$ cat config.mk
export PLATFORM = ihp-sg13g2
export DESIGN_NAME = ahb_rr_arbiter
export DESIGN_NICKNAME = d
export VERILOG_FILES = /design/src/rtl/ahb_rr_arbiter.sv
export SDC_FILE = /design/constraint.sdc
export NUM_CORES = 1
export LEC_CHECK = 0
export BUFFER_PORTS_ARGS = -buffer_cell sg13g2_buf_2
export CAP_MARGIN = 10
export CELL_PAD_IN_SITES_DETAIL_PLACEMENT = 0
export CELL_PAD_IN_SITES_GLOBAL_PLACEMENT = 1
export CORE_AREA = 18 18 92 95
export CTS_CLUSTER_DIAMETER = 30
export CTS_CLUSTER_SIZE = 5
export DETAILED_ROUTE_END_ITERATION = 8
export DIE_AREA = 0 0 110 113
export GPL_ROUTABILITY_DRIVEN = 0
export GPL_TIMING_DRIVEN = 0
export PLACE_DENSITY_LB_ADDON = 0.1
export SKIP_CTS_REPAIR_TIMING = 1
export SLEW_MARGIN = 10
export SYNTH_ARGS = -nofsm -noshare
export SYNTH_HDL_FRONTEND = slang
export SYNTH_SLANG_ARGS = --single-unit
$ cat constraint.sdc
create_clock -name clk -period 1.3 [get_ports clk]
set_input_delay 0.26 -clock clk [delete_from_list [all_inputs] [get_ports clk]]
set_output_delay 0.26 -clock clk [all_outputs]
set_load 0.05 [all_outputs]
$ cat src/rtl/ahb_rr_arbiter.sv
// Round-robin, burst-aware AHB bus arbiter with HLOCK support and bounded INCR tenure.
// Latency: grant moves on the accept edge that ends a tenure; ownership follows one accept edge later.
// Backpressure: hready low freezes every register; updates happen only on accept edges.
module ahb_rr_arbiter #(
  parameter int M_NUM          = 4,
  parameter int DEFAULT_MASTER = 0,
  parameter int MAX_HOLD       = 16
) (
  input  logic             clk,
  input  logic             rstn,
  input  logic [M_NUM-1:0] hbusreq,
  input  logic [M_NUM-1:0] hlock,
  input  logic [1:0]       htrans,
  input  logic [2:0]       hburst,
  input  logic             hready,
  input  logic             hresp,
  output logic [M_NUM-1:0] hgrant,
  output logic [3:0]       hmaster,
  output logic [3:0]       hmaster_d,
  output logic             hmastlock
);

  localparam int HCW = $clog2(MAX_HOLD + 1);

  localparam logic [1:0] TR_IDLE   = 2'b00;
  localparam logic [1:0] TR_BUSY   = 2'b01;
  localparam logic [1:0] TR_NONSEQ = 2'b10;
  localparam logic [1:0] TR_SEQ    = 2'b11;

  localparam logic [2:0] HB_SINGLE = 3'd0;
  localparam logic [2:0] HB_INCR   = 3'd1;

  localparam logic [M_NUM-1:0] GNT_RST  = M_NUM'(1) << DEFAULT_MASTER;
  localparam logic [3:0]       MST_RST  = 4'(DEFAULT_MASTER);
  localparam logic [HCW-1:0]   HOLD_MAX = HCW'(MAX_HOLD);

  // Registered state
  logic [M_NUM-1:0] gnt_q, gnt_d;
  logic [3:0]       own_q, own_d;          // address-phase owner
  logic [3:0]       dph_own_q, dph_own_d;  // data-phase owner
  logic             mlock_q, mlock_d;
  logic [3:0]       rem_q, rem_d;          // beats left in a fixed burst, minus one
  logic [HCW-1:0]   hcnt_q, hcnt_d;        // beats accepted in the current tenure

  // Request/lock/grant widened to 16 so a 4-bit index always selects cleanly
  logic [15:0] req_ext;
  logic [15:0] lock_ext;
  logic [15:0] gnt_ext;

  assign req_ext  = 16'(hbusreq);
  assign lock_ext = 16'(hlock);
  assign gnt_ext  = 16'(gnt_q);

  // Burst length minus one; INCR is open-ended and never tracked by rem
  function automatic logic [3:0] len_m1(input logic [2:0] b);
    case (b)
      3'd2, 3'd3: len_m1 = 4'd3;
      3'd4, 3'd5: len_m1 = 4'd7;
      3'd6, 3'd7: len_m1 = 4'd15;
      default:    len_m1 = 4'd0;
    endcase
  endfunction

  // Encode the current one-hot grant into an index (target of the next handover)
  logic [3:0] gnt_idx;
  always_comb begin
    gnt_idx = 4'd0;
    for (int i = 0; i < 16; i++) begin
      if (gnt_ext[i[3:0]]) gnt_idx = i[3:0];
    end
  end

  // Beat and tenure counters follow the owner's HTRANS on accept edges
  always_comb begin
    rem_d  = rem_q;
    hcnt_d = hcnt_q;
    if (hready) begin
      case (htrans)
        TR_NONSEQ: begin
          rem_d  = len_m1(hburst);
          hcnt_d = HCW'(1);
        end
        TR_SEQ: begin
          rem_d  = (rem_q != 4'd0) ? rem_q - 4'd1 : 4'd0;
          hcnt_d = (hcnt_q < HOLD_MAX) ? hcnt_q + HCW'(1) : HOLD_MAX;
        end
        TR_IDLE: begin
          rem_d  = 4'd0;
          hcnt_d = '0;
        end
        TR_BUSY: begin
          rem_d  = rem_q;
          hcnt_d = hcnt_q;
        end
        default: begin
          rem_d  = rem_q;
          hcnt_d = hcnt_q;
        end
      endcase
    end
  end

  // Tenure end: idle, error, last beat of a burst, or an INCR owner that let go or hit its cap
  logic own_req, locked, fixed_burst, rel;
  assign own_req     = req_ext[own_q];
  assign locked      = lock_ext[own_q] & own_req;
  assign fixed_burst = (hburst != HB_SINGLE) && (hburst != HB_INCR);
  assign rel = !locked && (
                 (htrans == TR_IDLE) ||
                 hresp ||
                 ((htrans == TR_NONSEQ) && (hburst == HB_SINGLE)) ||
                 ((htrans == TR_SEQ) && fixed_burst && (rem_q == 4'd1)) ||
                 ((hburst == HB_INCR) && !own_req) ||
                 ((hburst == HB_INCR) && (htrans == TR_SEQ) && (hcnt_d == HOLD_MAX)));

  // Circular search starting just after the owner, so the owner ranks last
  logic [4:0] cand;
  logic [3:0] pick;
  logic       found;
  always_comb begin
    cand  = 5'd0;
    pick  = MST_RST;
    found = 1'b0;
    for (int i = 1; i <= M_NUM; i++) begin
      cand = {1'b0, own_q} + 5'(i);
      if (cand >= 5'(M_NUM)) cand = cand - 5'(M_NUM);
      if (!found && req_ext[cand[3:0]]) begin
        found = 1'b1;
        pick  = cand[3:0];
      end
    end
  end

  logic [M_NUM-1:0] sel_onehot;
  assign sel_onehot = M_NUM'(1) << pick;

  // Grant, ownership handover, data-phase owner and lock indication
  always_comb begin
    gnt_d     = gnt_q;
    own_d     = own_q;
    dph_own_d = dph_own_q;
    mlock_d   = mlock_q;
    if (hready) begin
      own_d     = gnt_idx;
      dph_own_d = own_q;
      mlock_d   = lock_ext[gnt_idx];
      if (rel) gnt_d = found ? sel_onehot : GNT_RST;
    end
  end

  // State registers; reset abandons any in-flight burst
  always_ff @(posedge clk or negedge rstn) begin
    if (!rstn) begin
      gnt_q     <= GNT_RST;
      own_q     <= MST_RST;
      dph_own_q <= MST_RST;
      mlock_q   <= 1'b0;
      rem_q     <= 4'd0;
      hcnt_q    <= '0;
    end else begin
      gnt_q     <= gnt_d;
      own_q     <= own_d;
      dph_own_q <= dph_own_d;
      mlock_q   <= mlock_d;
      rem_q     <= rem_d;
      hcnt_q    <= hcnt_d;
    end
  end

  assign hgrant    = gnt_q;
  assign hmaster   = own_q;
  assign hmaster_d = dph_own_q;
  assign hmastlock = mlock_q;

endmodule
## Yosys cells after proc, flatten, opt, wreduce, memory -nomap -nowiden

Index checks and enable logic that the tools add are counted.

- $add $sub $neg: 10
- Magnitude comparators: 11
- Equal/unequal tests: 13
- Shifts and indexed selects: 1
- Muxes and demuxes: 36
- Bitwise logic cells: 2
- Reductions and logical operators: 30

Operator list:

| cell | count |
|---|---|
| 4-bit 2-to-1 mux | 10 |
| 4-bit by 5-bit less-than comparator with 1-bit output, second input constant | 6 |
| 1-bit binary-select mux with 4-bit select | 7 |
| 4-bit case mux with 3 select lines | 2 |
| 5-bit by 3-bit >= comparator with 1-bit output, second input constant | 4 |
| 5-bit case mux with 4 select lines | 1 |
| 4-bit by 3-bit subtractor with 4-bit output, second input constant | 4 |
| 3-bit equality test, second input constant | 4 |
| 1-bit 2-to-1 mux | 12 |
| 1-bit logical AND | 11 |
| 4-bit by 2-bit adder with 5-bit output, second input constant | 2 |
| 5-bit 2-to-1 mux | 2 |
| 3-bit by 2-bit equality test with 1-bit output, second input constant | 2 |
| 2-bit OR reduction | 3 |
| 4-bit by 1-bit adder with 5-bit output, second input constant | 1 |
| 4-bit by 3-bit adder with 5-bit output, second input constant | 1 |
| 5-bit by 1-bit adder with 5-bit output, second input constant | 1 |
| 5-bit equality test, second input constant | 1 |
| 1-bit zero test | 5 |
| 1-bit logical OR | 5 |
| 5-bit less-than comparator, second input constant | 1 |
| 2-bit equality test, second input constant | 2 |
| 4-bit by 1-bit equality test with 1-bit output, second input constant | 1 |
| 2-bit 2-to-1 mux | 2 |
| other kinds (12) | 13 |

- Register bits after elaboration: 22
- Input port bits: 17
- Output and inout port bits: 13
- Word-level logic and storage cells: 109

## Logic depth before layout (Yosys ltp)

Gate-level depths: netlist of the first run.

- Word-level depth: 17
- Gate-level depth with buffers: 7
- Depth with buffers taken out: 6

## Worst setup path after synthesis of the first run

Ideal clock, no wire load.

- Path type: register -> register
- Start point: reg own_q[0], in the netlist hmaster[0]
- End point: reg gnt_q[3], in the netlist hgrant[3]
- Library setup time: 124 ps
- Arrival: 1,241 ps
- Data required time: 1,176 ps
- Slack: -65 ps
- Cell stages (with the launch flop): 7
- Buffers on the path: 0
- Period minus slack after synthesis: 1,365 ps
- Cell sequence: dfrbpq_1 mux4_1 nand3b_1 o21ai_1 nor3_1 a22oi_1 mux2_1

- Longest elaborated chain between the ends: 17
- Elaborated cells between the ends (all ways): 52

RTL lines:

| item | line | RTL |
|---|---|---|
| start, declared | 39 | `logic [3:0] own_q, own_d;` |
| start signal, assigned | 162 | `own_q <= own_d;` |
| 4-bit by 1-bit adder with 5-bit output | 125 | `cand = {1'b0, own_q} + 5'(i);` |
| 4-bit by 3-bit subtractor with 4-bit output or 5-bit by 3-bit >= comparator with 1-bit output (tied branches) | 126 | `if (cand >= 5'(M_NUM)) cand = cand - 5'(M_NUM);` |
| 4-bit 2-to-1 mux | 126 |  |
| 1-bit binary-select mux with 4-bit select | 127 | `if (!found && req_ext[cand[3:0]]) begin` |
| 1-bit 2-to-1 mux (implied by the code) | 127 |  |
| 1-bit 2-to-1 mux | 127 |  |
| 1-bit zero test | 127 |  |
| 1-bit logical AND | 127 |  |
| 1-bit 2-to-1 mux | 127 |  |
| 1-bit zero test | 127 |  |
| 1-bit logical AND | 127 |  |
| 1-bit 2-to-1 mux | 127 |  |
| 1-bit zero test | 127 |  |
| 1-bit logical AND | 127 |  |
| 4-bit 2-to-1 mux | 127 |  |
| 1-bit by 4-bit << shifter with 4-bit output | 135 | `assign sel_onehot = M_NUM'(1) << pick;` |
| 4-bit 2-to-1 mux | 147 | `if (rel) gnt_d = found ? sel_onehot : GNT_RST;` |
| end signal, assigned | 161 | `gnt_q <= gnt_d;` |
| end, declared | 38 | `logic [M_NUM-1:0] gnt_q, gnt_d;` |

Several ways; a longest one is shown, not always the timed one. The select of a mux whose other input is x is not followed.
A chain may end at the register's enable or synchronous reset.

## Final worst setup path of the first run

- Start point: in htrans[0]
- End point: reg gnt_q[2], in the netlist hgrant[2]

- Longest elaborated chain between the ends: 8
- Elaborated cells between the ends (all ways): 19

RTL lines:

| item | line | RTL |
|---|---|---|
| start, declared | 13 | `input logic [1:0] htrans,` |
| 2-bit by 1-bit equality test with 1-bit output, or another cell as far along | 78 | `case (htrans)` |
| 5-bit case mux with 4 select lines, or another cell as far along | 78 |  |
| 5-bit 2-to-1 mux, or another cell as far along | 77 | `if (hready) begin` |
| 5-bit equality test or 1-bit logical OR (tied branches) | 114, 111 |  |
| 1-bit logical AND or 1-bit logical OR (tied branches) | 114, 112 |  |
| 1-bit logical OR (*) | 113 | `((hburst == HB_INCR) && !own_req) \|\|` |
| 1-bit logical AND (*) | 108 | `assign rel = !locked && (` |
| 2-bit AND reduction (no line) (*) | -- |  |

Mark *: on every way between the ends. The rest lies on a longest branch, timed or not.

==> impl_metrics.env, run 1 <==
export IMPL_n_antenna_cell=0
export IMPL_drt_pass1_iter_count=5
export IMPL_portBuffers=25
export IMPL_dp_final_hpwl_um=3550
export IMPL_power_leakage_nw=193
export IMPL_grt_max_degree=9
export IMPL_fin_util_pct=46.8
export IMPL_critical_path_class="in2reg"
export IMPL_regToRegStartpoint="hcnt_q[1]"
export IMPL_drtIter0Drc=58
export IMPL_ys_seq_elements=18
export IMPL_drv_cap=0
export IMPL_htree_levels=2
export IMPL_vdd_drop_max_v=0.00442
export IMPL_cp_start_kind="primary input"
export IMPL_worstSkewPairLatency_ps=190
export IMPL_slew_viol_final=0
export IMPL_hold_violations=0
export IMPL_dr_total_vias=1195
export IMPL_cts_sinks=18
export IMPL_core_um2=5550
export IMPL_avgViaCountPerCell=6.16
export IMPL_cts_buffers=5
export IMPL_final_nets=210
export IMPL_period_needed_ps=1290
export IMPL_dp_worst_setup_slack_ps=-267
export IMPL_io_pin_count=30
export IMPL_drc_errors=0
export IMPL_worst_slack_ps=12.1
export IMPL_seq_power_share_pct=50.9
export IMPL_synth_cell_types=30
export IMPL_min_delay_path_depth=3
export IMPL_yosysWarnings=1
export IMPL_path_clk_slew_ps=40
export IMPL_final_area_um2=2600
export IMPL_final_setup_viol_count=0
export IMPL_drv_fanout=0
export IMPL_worstPathMaxFanout=8
export IMPL_antenna_found_initial=0
export IMPL_initial_core_util_pct=39.3
export IMPL_cts_root_buf="buf_4"
export IMPL_tapCellCount=0
export IMPL_area_growth_pct=18.9
export IMPL_grt_overflow=0
export IMPL_min_period_over_period_pct=99.1
export IMPL_powerDensity_nw_per_um2=799
export IMPL_netlist_area_um2=2180
export IMPL_drive_gt1_share_pct=21.6
export IMPL_p_sw_share_pct=32.5
export IMPL_die_x_um=110
export IMPL_status="complete, no violations"
export IMPL_placed_cell_area_um2=2490
export IMPL_clockBufferDepth=2
export IMPL_totalPowerFinal_w=0.00207
export IMPL_cp_required_ps=1370
export IMPL_syn_area_per_cell_um2=14.7
export IMPL_routed_wl_um=4570
export IMPL_worstHoldPathType="in2reg"
export IMPL_worst_clock_skew_ps=5.08
export IMPL_r2r_cells=7
export IMPL_cp_data_arrival_time_ps=1350
export IMPL_ys_seq_area_share_pct=40.4
export IMPL_crit_start="htrans[0]"
export IMPL_slew_headroom_pct=89.4
export IMPL_critPathCapture="hgrant[2]"
export IMPL_cts_tree="built"
export IMPL_grt_pass1_vias=1211
export IMPL_power_clock_fraction_pct=13.8
export IMPL_grt_first_pass_wirelength_um=7340
export IMPL_dieArea_um2=12400
export IMPL_die_h_um=113
export IMPL_wl_per_cell_um=23.5
export IMPL_fmax_mhz=776
export IMPL_grt_usage_pct=5.47
export IMPL_endpoint_kind="register"
export IMPL_rows=20
export IMPL_tightest_slew_ps=265
export IMPL_ant_nets=0
export IMPL_comb_power_share_pct=35.3
export IMPL_syn_inst=149
export IMPL_p_int_w=0.00140
export IMPL_ff2ff_setup_slack_ps=60
export IMPL_power_switching_w=0.000674
export IMPL_r2r_end="hgrant[2]"
## stage by stage
stage / hold slack [ps] / setup TNS (ps) / instances
final: 256 / 0 / 194
after global routing: 249 / -21.0 / 194
after CTS: 242 / -249 / 192
after detailed placement: 293 / -1060 / 184
after global placement: 293 / -412 / 177
after floorplan: 287 / 0 / 152
## cells by family (layout without fill, tap and decap cells)
logic type,Yosys count,after routing,share of synthesized area (%)
other,1,4,0.332
multiplexers,8,8,7.64
flip-flops,18,18,40.4
AO/OA/AOI/OAI,38,38,17.0
AND/OR/NAND/NOR,66,66,27.8
buffers and inverters,18,60,6.81
## cell type report
cell class,instances,area [µm²]
multi-input combinational,112,1150
sequential,18,885
clock buffer,6,79.8
tie,4,29.0
inverter,9,49.0
timing repair buffer,34,296
fill,357,2960
clock inverter,2,10.9
buffer,9,99.8
## placed cells by master, fill, tap and decap left out, drive strengths merged, types with 2 or more instances in the layout
| master | instances |
|---|---|
| nand3b | 2 |
| inv | 11 |
| a22oi | 6 |
| and2 | 4 |
| o21ai | 18 |
| nor2b | 5 |
| a21oi | 10 |
| nand4 | 7 |
| nand2b | 7 |
| nor2 | 7 |
| nor3 | 6 |
| nor4 | 2 |
| buf | 49 |
| tielo | 4 |
| dfrbpq | 18 |
| a21o | 3 |
| mux2 | 7 |
| nand2 | 13 |
| or2 | 3 |
| nand3 | 9 |
## how the worst min path moves through the flow
| stage | startpoint | to |
|---|---|---|
| final | hburst[1] | rem_q[3] |
| after detailed placement | hmastlock | hmastlock |
| after CTS | hburst[1] | rem_q[3] |
| after global placement | hmastlock | hmastlock |
| after global routing | hburst[1] | rem_q[3] |
| after floorplan | rem_q[3] | rem_q[3] |
## power by group through the flow
stage,clock network (W),logic (W),registers [W]
after floorplan,0,0.000354,0.00122
after global placement,0,0.000717,0.00106
after detailed placement,0,0.000726,0.00107
after CTS,0.000302,0.000727,0.00106
after global routing,0.000328,0.000798,0.00107
final,0.000287,0.000731,0.00106
## cell usage after synthesis, drive strengths merged
library cell / instances / area [µm²]
a21o: 3 / 38.1
a21oi: 10 / 90.7
a221oi: 1 / 14.5
a22oi: 6 / 65.1
and2: 4 / 36.3
and3: 1 / 12.7
buf: 9 / 99.8
dfrbpq: 18 / 882
inv: 9 / 49.0
mux2: 7 / 129
mux4: 1 / 38.1
nand2: 13 / 98.0
nand2b: 7 / 63.5
nand3: 9 / 81.6
nand3b: 2 / 25.4
nand4: 7 / 76.2
nor2: 7 / 54.4
nor2b: 5 / 49.0
nor3: 6 / 61.7
nor4: 2 / 21.8
o21ai: 18 / 163
or2: 3 / 27.2
tielo: 1 / 7.26
## routing by layer
layer	vias to the layer above	share of wire (%)	track usage, %	wire [µm]
Metal5	-	0	0	0
Metal4	0	2.5	0	116
Metal3	23	45	8.17	2070
Metal2	543	52	14.7	2390
Metal1	629	-	-	-
## flip-flops by register name, summed over array words and instances, names as in the netlist
signal / count
rem_q: 4
hmastlock: 1
hcnt_q: 5
hmaster: 2
hmaster_d: 2
hgrant: 4
## critical path, stage by stage
cell      delay (ps)
buf_2             70
buf_8             80
buf_1            160
nand2b_1          90
nor4_1           210
nor3_1           100
nand3b_1          70
a22oi_1           80
buf_2            120
mux2_1           130
No activity file was read; power rests on OpenSTA's default activity.
==> run 2, diff against run 1 <==
--- a/config.mk
+++ b/config.mk
@@ -7,13 +7,13 @@
 export LEC_CHECK = 0
 export BUFFER_PORTS_ARGS = -buffer_cell sg13g2_buf_2
 export CAP_MARGIN = 10
-export CELL_PAD_IN_SITES_DETAIL_PLACEMENT = 0
-export CELL_PAD_IN_SITES_GLOBAL_PLACEMENT = 1
-export CORE_AREA = 18 18 92 95
+export CELL_PAD_IN_SITES_DETAIL_PLACEMENT = 1
+export CELL_PAD_IN_SITES_GLOBAL_PLACEMENT = 2
+export CORE_AREA = 18 18 100 103
 export CTS_CLUSTER_DIAMETER = 30
 export CTS_CLUSTER_SIZE = 5
 export DETAILED_ROUTE_END_ITERATION = 8
-export DIE_AREA = 0 0 110 113
+export DIE_AREA = 0 0 118 121
 export GPL_ROUTABILITY_DRIVEN = 0
 export GPL_TIMING_DRIVEN = 0
 export PLACE_DENSITY_LB_ADDON = 0.1
==> run 2 against run 1 <==
  * Via count up 0.59%
  * Largest cell class unchanged
  * Critical endpoint unchanged
  * Clock power up 3%
  * Non-clock buffer count up 1
  * Die area up 15%
  * Sequential power about the same
  * Global-route usage about the same
  * Worst hold slack better by 4.4 ps
  * Combinational power up 2%
  * Power up 1.4%
==> impl_metrics.env, run 2 (synthesized netlist as in run 1, its figures left out) <==
export IMPL_hold_violations=0
export IMPL_drc_errors=0
export IMPL_final_common_cell="buf_2"
export IMPL_critical_path_class="in2reg"
export IMPL_cp_start_kind="primary input"
export IMPL_cts_buffers=5
export IMPL_final_cell_mix="buf_2 (30), o21ai_1 (18), dfrbpq_1 (15)"
export IMPL_wl_metal4_um=66
export IMPL_grt_max_degree=9
export IMPL_area_growth_pct=19.8
export IMPL_drtIter0Drc=67
export IMPL_crit_top_cell="buf_2"
export IMPL_placed_cell_area_um2=2490
export IMPL_ant_nets=0
export IMPL_dieArea_um2=14300
export IMPL_drt_pass1_iter_count=4
export IMPL_dp_worst_setup_slack_ps=-315
export IMPL_slew_headroom_pct=90.0
export IMPL_min_delay_path_depth=3
export IMPL_worstPathMaxFanout=8
export IMPL_cts_tree="built"
export IMPL_die_x_um=118
export IMPL_r2r_end="hgrant[2]"
export IMPL_n_antenna_cell=0
export IMPL_worstHoldPathType="in2reg"
export IMPL_slowest_delay_ps=160
export IMPL_grt_first_pass_wirelength_um=8470
export IMPL_worstSkewPairLatency_ps=190
export IMPL_worst_slack_ps=53.5
export IMPL_drv_fanout=0
export IMPL_routed_wl_um=5160
export IMPL_dr_total_vias=1202
export IMPL_portBuffers=25
export IMPL_vdd_drop_max_v=0.00622
export IMPL_grt_usage_pct=5.44
export IMPL_final_area_um2=2620
export IMPL_period_needed_ps=1250
export IMPL_totalPowerFinal_w=0.00210
export IMPL_path_cells="buf_2 -> buf_8 -> buf_2 -> o21ai_1 -> nor2b_1 -> nor3_1 -> nand3b_1 -> a22oi_1 -> buf_2 -> mux2_1"
export IMPL_grt_overflow=0
export IMPL_ff2ff_setup_slack_ps=70
export IMPL_core_um2=6790
export IMPL_critPathCapture="hgrant[2]"
export IMPL_powerDensity_nw_per_um2=804
export IMPL_antenna_found_initial=0
export IMPL_max_flop_register="hcnt_q"
export IMPL_status="complete, no violations"
export IMPL_dp_final_hpwl_um=4070
export IMPL_avgViaCountPerCell=6.16
export IMPL_drv_cap=0
export IMPL_worst_clock_skew_ps=5.77
export IMPL_cts_root_buf="buf_4"
export IMPL_wl_metal2_um=2780
export IMPL_fillCellCount=512
export IMPL_tightest_slew_ps=252
export IMPL_die_h_um=121
export IMPL_drive_gt1_share_pct=23.6
export IMPL_htree_levels=2
export IMPL_final_nets=211
export IMPL_cp_required_ps=1380
export IMPL_holdWs_ps=260
export IMPL_wl_metal3_um=2310
export IMPL_largest_reg_flops=5
export IMPL_min_period_over_period_pct=95.9
export IMPL_slew_viol_final=0
export IMPL_wl_per_cell_um=26.5
export IMPL_path_clk_slew_ps=40
export IMPL_endpoint_kind="register"
export IMPL_initial_core_util_pct=32.2
export IMPL_clockBufferDepth=2
export IMPL_tapCellCount=0
export IMPL_io_pin_count=30
export IMPL_cp_data_arrival_time_ps=1320
export IMPL_final_setup_viol_count=0
export IMPL_rows=22
export IMPL_cts_sinks=18
export IMPL_grt_pass1_vias=1328
export IMPL_regToRegStartpoint="hcnt_q[0]"
export IMPL_cpMaxStageDelayCell="mux2_1"
export IMPL_fmax_mhz=802
export IMPL_r2r_cells=7
export IMPL_crit_start="htrans[0]"
export IMPL_power_leakage_nw=252
[run 2: power by group]
group          switching (W)  internal (W)
Sequential          0.000108      0.000952
Clock               0.000142      0.000155
Combinational       0.000449      0.000297
Total               0.000699       0.00140
[run 2: worst min-delay path by stage]
| stage | startpoint | to |
|---|---|---|
| after floorplan | rem_q[3] | rem_q[3] |
| after global placement | hmastlock | hmastlock |
| after detailed placement | hmastlock | hmastlock |
| after CTS | hburst[1] | rem_q[3] |
| after global routing | hburst[1] | rem_q[3] |
| final | hburst[1] | rem_q[3] |
[run 2: worst max-delay path: cells and delay by family]
kind	cells	cell delay, ps
buf+inv	4	380
compound gates	2	180
simple gates	3	330
mux	1	160
[run 2: cell type report]
cell class	instances	area (µm²)	area share, %
buffer	9	99.8	3.81
clock buffer	6	79.8	3.05
clock inverter	2	10.9	0.416
inverter	9	49.0	1.87
multi-input combinational	112	1150	43.8
sequential	18	887	33.9
tie	4	29.0	1.11
timing repair buffer	35	314	12.0
[run 2: metal layers]
| metal | part of all wire (%) | vias to the layer above | track usage, % |
|---|---|---|---|
| Metal1 | - | 630 | - |
| Metal3 | 45 | 17 | 8.34 |
| Metal5 | 0 | - | 0 |
| Metal2 | 54 | 555 | 14.3 |
| Metal4 | 1.3 | 0 | 0 |
[run 2: per-stage QoR]
stage	setup TNS (ps)	utilization, %	std cells
detailed placement	-1240	36.7	185
finish	0	38.6	195
global route	-26.4	38.6	195
floorplan	0	-	152
CTS	-453	38.1	193
global placement	-603	35.9	177
==> run 3, diff against run 2 <==
--- a/config.mk
+++ b/config.mk
@@ -5,7 +5,7 @@
 export SDC_FILE = /design/constraint.sdc
 export NUM_CORES = 1
 export LEC_CHECK = 0
-export BUFFER_PORTS_ARGS = -buffer_cell sg13g2_buf_2
+export BUFFER_PORTS_ARGS = -buffer_cell sg13g2_buf_4
 export CAP_MARGIN = 10
 export CELL_PAD_IN_SITES_DETAIL_PLACEMENT = 1
 export CELL_PAD_IN_SITES_GLOBAL_PLACEMENT = 2
==> run 3 against run 2 <==
  * Global-route usage is 0.12 points lower
  * Sequential power hardly changed
  * Worst hold slack worse by 18 ps
  * Wire length is 0.79% higher
  * Die area stayed put
  * Cell area is 6.5% higher
  * Critical path depth stayed put
  * Clock power is 2% higher
  * Power is 3.7% higher
  * First-iteration DRC count is 1.5% higher
  * Final cell count is 2.1% higher
==> impl_metrics.env, run 3 (synthesized netlist as in run 1, its figures left out) <==
export IMPL_ff2ff_setup_slack_ps=70
export IMPL_die_h_um=121
export IMPL_rows=22
export IMPL_cpMaxStageDelayCell="mux2_1"
export IMPL_crit_family="buffers and inverters"
export IMPL_cp_start_kind="primary input"
export IMPL_crit_buf_inv=4
export IMPL_slew_headroom_pct=90.3
export IMPL_wl_per_cell_um=26.2
export IMPL_hold_violations=0
export IMPL_tapCellCount=0
export IMPL_max_flop_register="hcnt_q"
export IMPL_status="complete, no violations"
export IMPL_fmax_mhz=797
export IMPL_worstSkewPairLatency_ps=190
export IMPL_path_cells="buf_4 -> buf_8 -> buf_2 -> o21ai_1 -> nor2b_1 -> nor3_1 -> nand3b_1 -> a22oi_1 -> buf_2 -> mux2_1"
export IMPL_grt_overflow=0
export IMPL_cp_num_cells=10
export IMPL_crit_start="htrans[0]"
export IMPL_crit_top_cell="buf_2"
export IMPL_endpoint_kind="register"
export IMPL_grt_first_pass_wirelength_um=8260
export IMPL_min_period_over_period_pct=96.6
export IMPL_final_area_um2=2790
export IMPL_grt_pass1_vias=1284
export IMPL_period_needed_ps=1260
export IMPL_drv_cap=0
export IMPL_die_x_um=118
export IMPL_r2r_cells=7
export IMPL_path_clk_slew_ps=50
export IMPL_grt_max_degree=9
export IMPL_final_cell_mix="buf_4 (31), o21ai_1 (18), buf_1 (16)"
export IMPL_dr_total_vias=1209
export IMPL_io_pin_count=30
export IMPL_critPathCapture="hgrant[1]"
export IMPL_grt_usage_pct=5.33
export IMPL_worst_slack_ps=44.8
export IMPL_final_setup_viol_count=0
export IMPL_dieArea_um2=14300
export IMPL_powerDensity_nw_per_um2=783
export IMPL_slew_viol_final=0
export IMPL_worst_clock_skew_ps=9.51
export IMPL_cts_root_buf="buf_4"
export IMPL_antenna_found_initial=0
export IMPL_regToRegStartpoint="hcnt_q[0]"
export IMPL_slowest_delay_ps=160
export IMPL_cp_required_ps=1380
export IMPL_worstHoldPathType="in2reg"
export IMPL_largest_reg_flops=5
export IMPL_final_common_cell="buf_4"
export IMPL_drv_fanout=0
export IMPL_ant_nets=0
export IMPL_dp_final_hpwl_um=4030
export IMPL_placed_cell_area_um2=2630
export IMPL_drc_errors=0
export IMPL_core_um2=6790
export IMPL_r2r_end="hgrant[1]"
export IMPL_drive_gt1_share_pct=23.6
export IMPL_cp_data_arrival_time_ps=1340
export IMPL_final_nets=215
export IMPL_portBuffers=25
export IMPL_drtIter0Drc=68
export IMPL_finalNonFillerCells=199
export IMPL_power_leakage_nw=245
export IMPL_clockBufferDepth=2
export IMPL_critical_path_class="in2reg"
export IMPL_cts_buffers=5
export IMPL_drt_pass1_iter_count=4
export IMPL_initial_core_util_pct=32.2
export IMPL_cts_tree="built"
export IMPL_cts_sinks=18
export IMPL_place_inst=185
export IMPL_vdd_drop_max_v=0.00986
export IMPL_avgViaCountPerCell=6.08
export IMPL_tightest_slew_ps=243
export IMPL_routed_wl_um=5210
export IMPL_worstPathMaxFanout=8
export IMPL_n_antenna_cell=0
export IMPL_setup_tns_ps=0
export IMPL_htree_levels=2
export IMPL_area_growth_pct=27.6
export IMPL_fillCellCount=498
export IMPL_dp_worst_setup_slack_ps=-317
## run 3: cell types whose count changed in the layout (fill, tap and decap cells not counted), sizes merged
cell and delta:
buf +4
## run 3: worst min path at each step
stage / from / endpoint / cells past startpoint
floorplan: rem_q[3] / rem_q[3] / 2
global placement: hmastlock / hmastlock / 2
detailed placement: hgrant[0] / hgrant[0] / 1
CTS: hburst[1] / rem_q[3] / 3
global route: hburst[1] / rem_q[3] / 3
finish: hburst[1] / rem_q[3] / 3
## run 3: worst register-to-register path, stage by stage (launching register included)
cell	delay, ps
dfrbpq_2	230
and3_1	150
nand3_1	100
a21oi_2	90
nand3b_1	140
a22oi_1	130
buf_2	120
mux2_1	160
## run 3: area by class of cell
type                       count  area [µm²]  share of cell area, %
tie                            4        29.0                   1.04
sequential                    18         887                   31.8
timing repair buffer          39         479                   17.2
buffer                         9        99.8                   3.58
multi-input combinational    112        1150                   41.3
inverter                       9        49.0                   1.76
clock buffer                   6        79.8                   2.86
clock inverter                 2        10.9                  0.391
## run 3: layer usage
layer | up-vias | wire [µm] | share of wire [%] | GRT usage, %
Metal2 | 564 | 2880 | 55 | 14.4
Metal3 | 6 | 2290 | 44 | 7.89
Metal1 | 639 | - | - | -
Metal5 | - | 0 | 0 | 0
Metal4 | 0 | 34 | 0.65 | 0
## run 3: through the flow
stage	power [W]	utilization, %	hold WS [ps]
after CTS	0.00218	40.1	236
after global routing	0.00230	41.1	247
after global placement	0.00185	37.9	293
after detailed placement	0.00187	38.7	314
final	0.00218	41.1	242
after floorplan	0.00157	-	287
## run 3: power by group
part,internal (W),switching (W),total [W]
logic,0.000363,0.000453,0.000816
clock network,0.000155,0.000147,0.000302
registers,0.000952,0.000112,0.00106
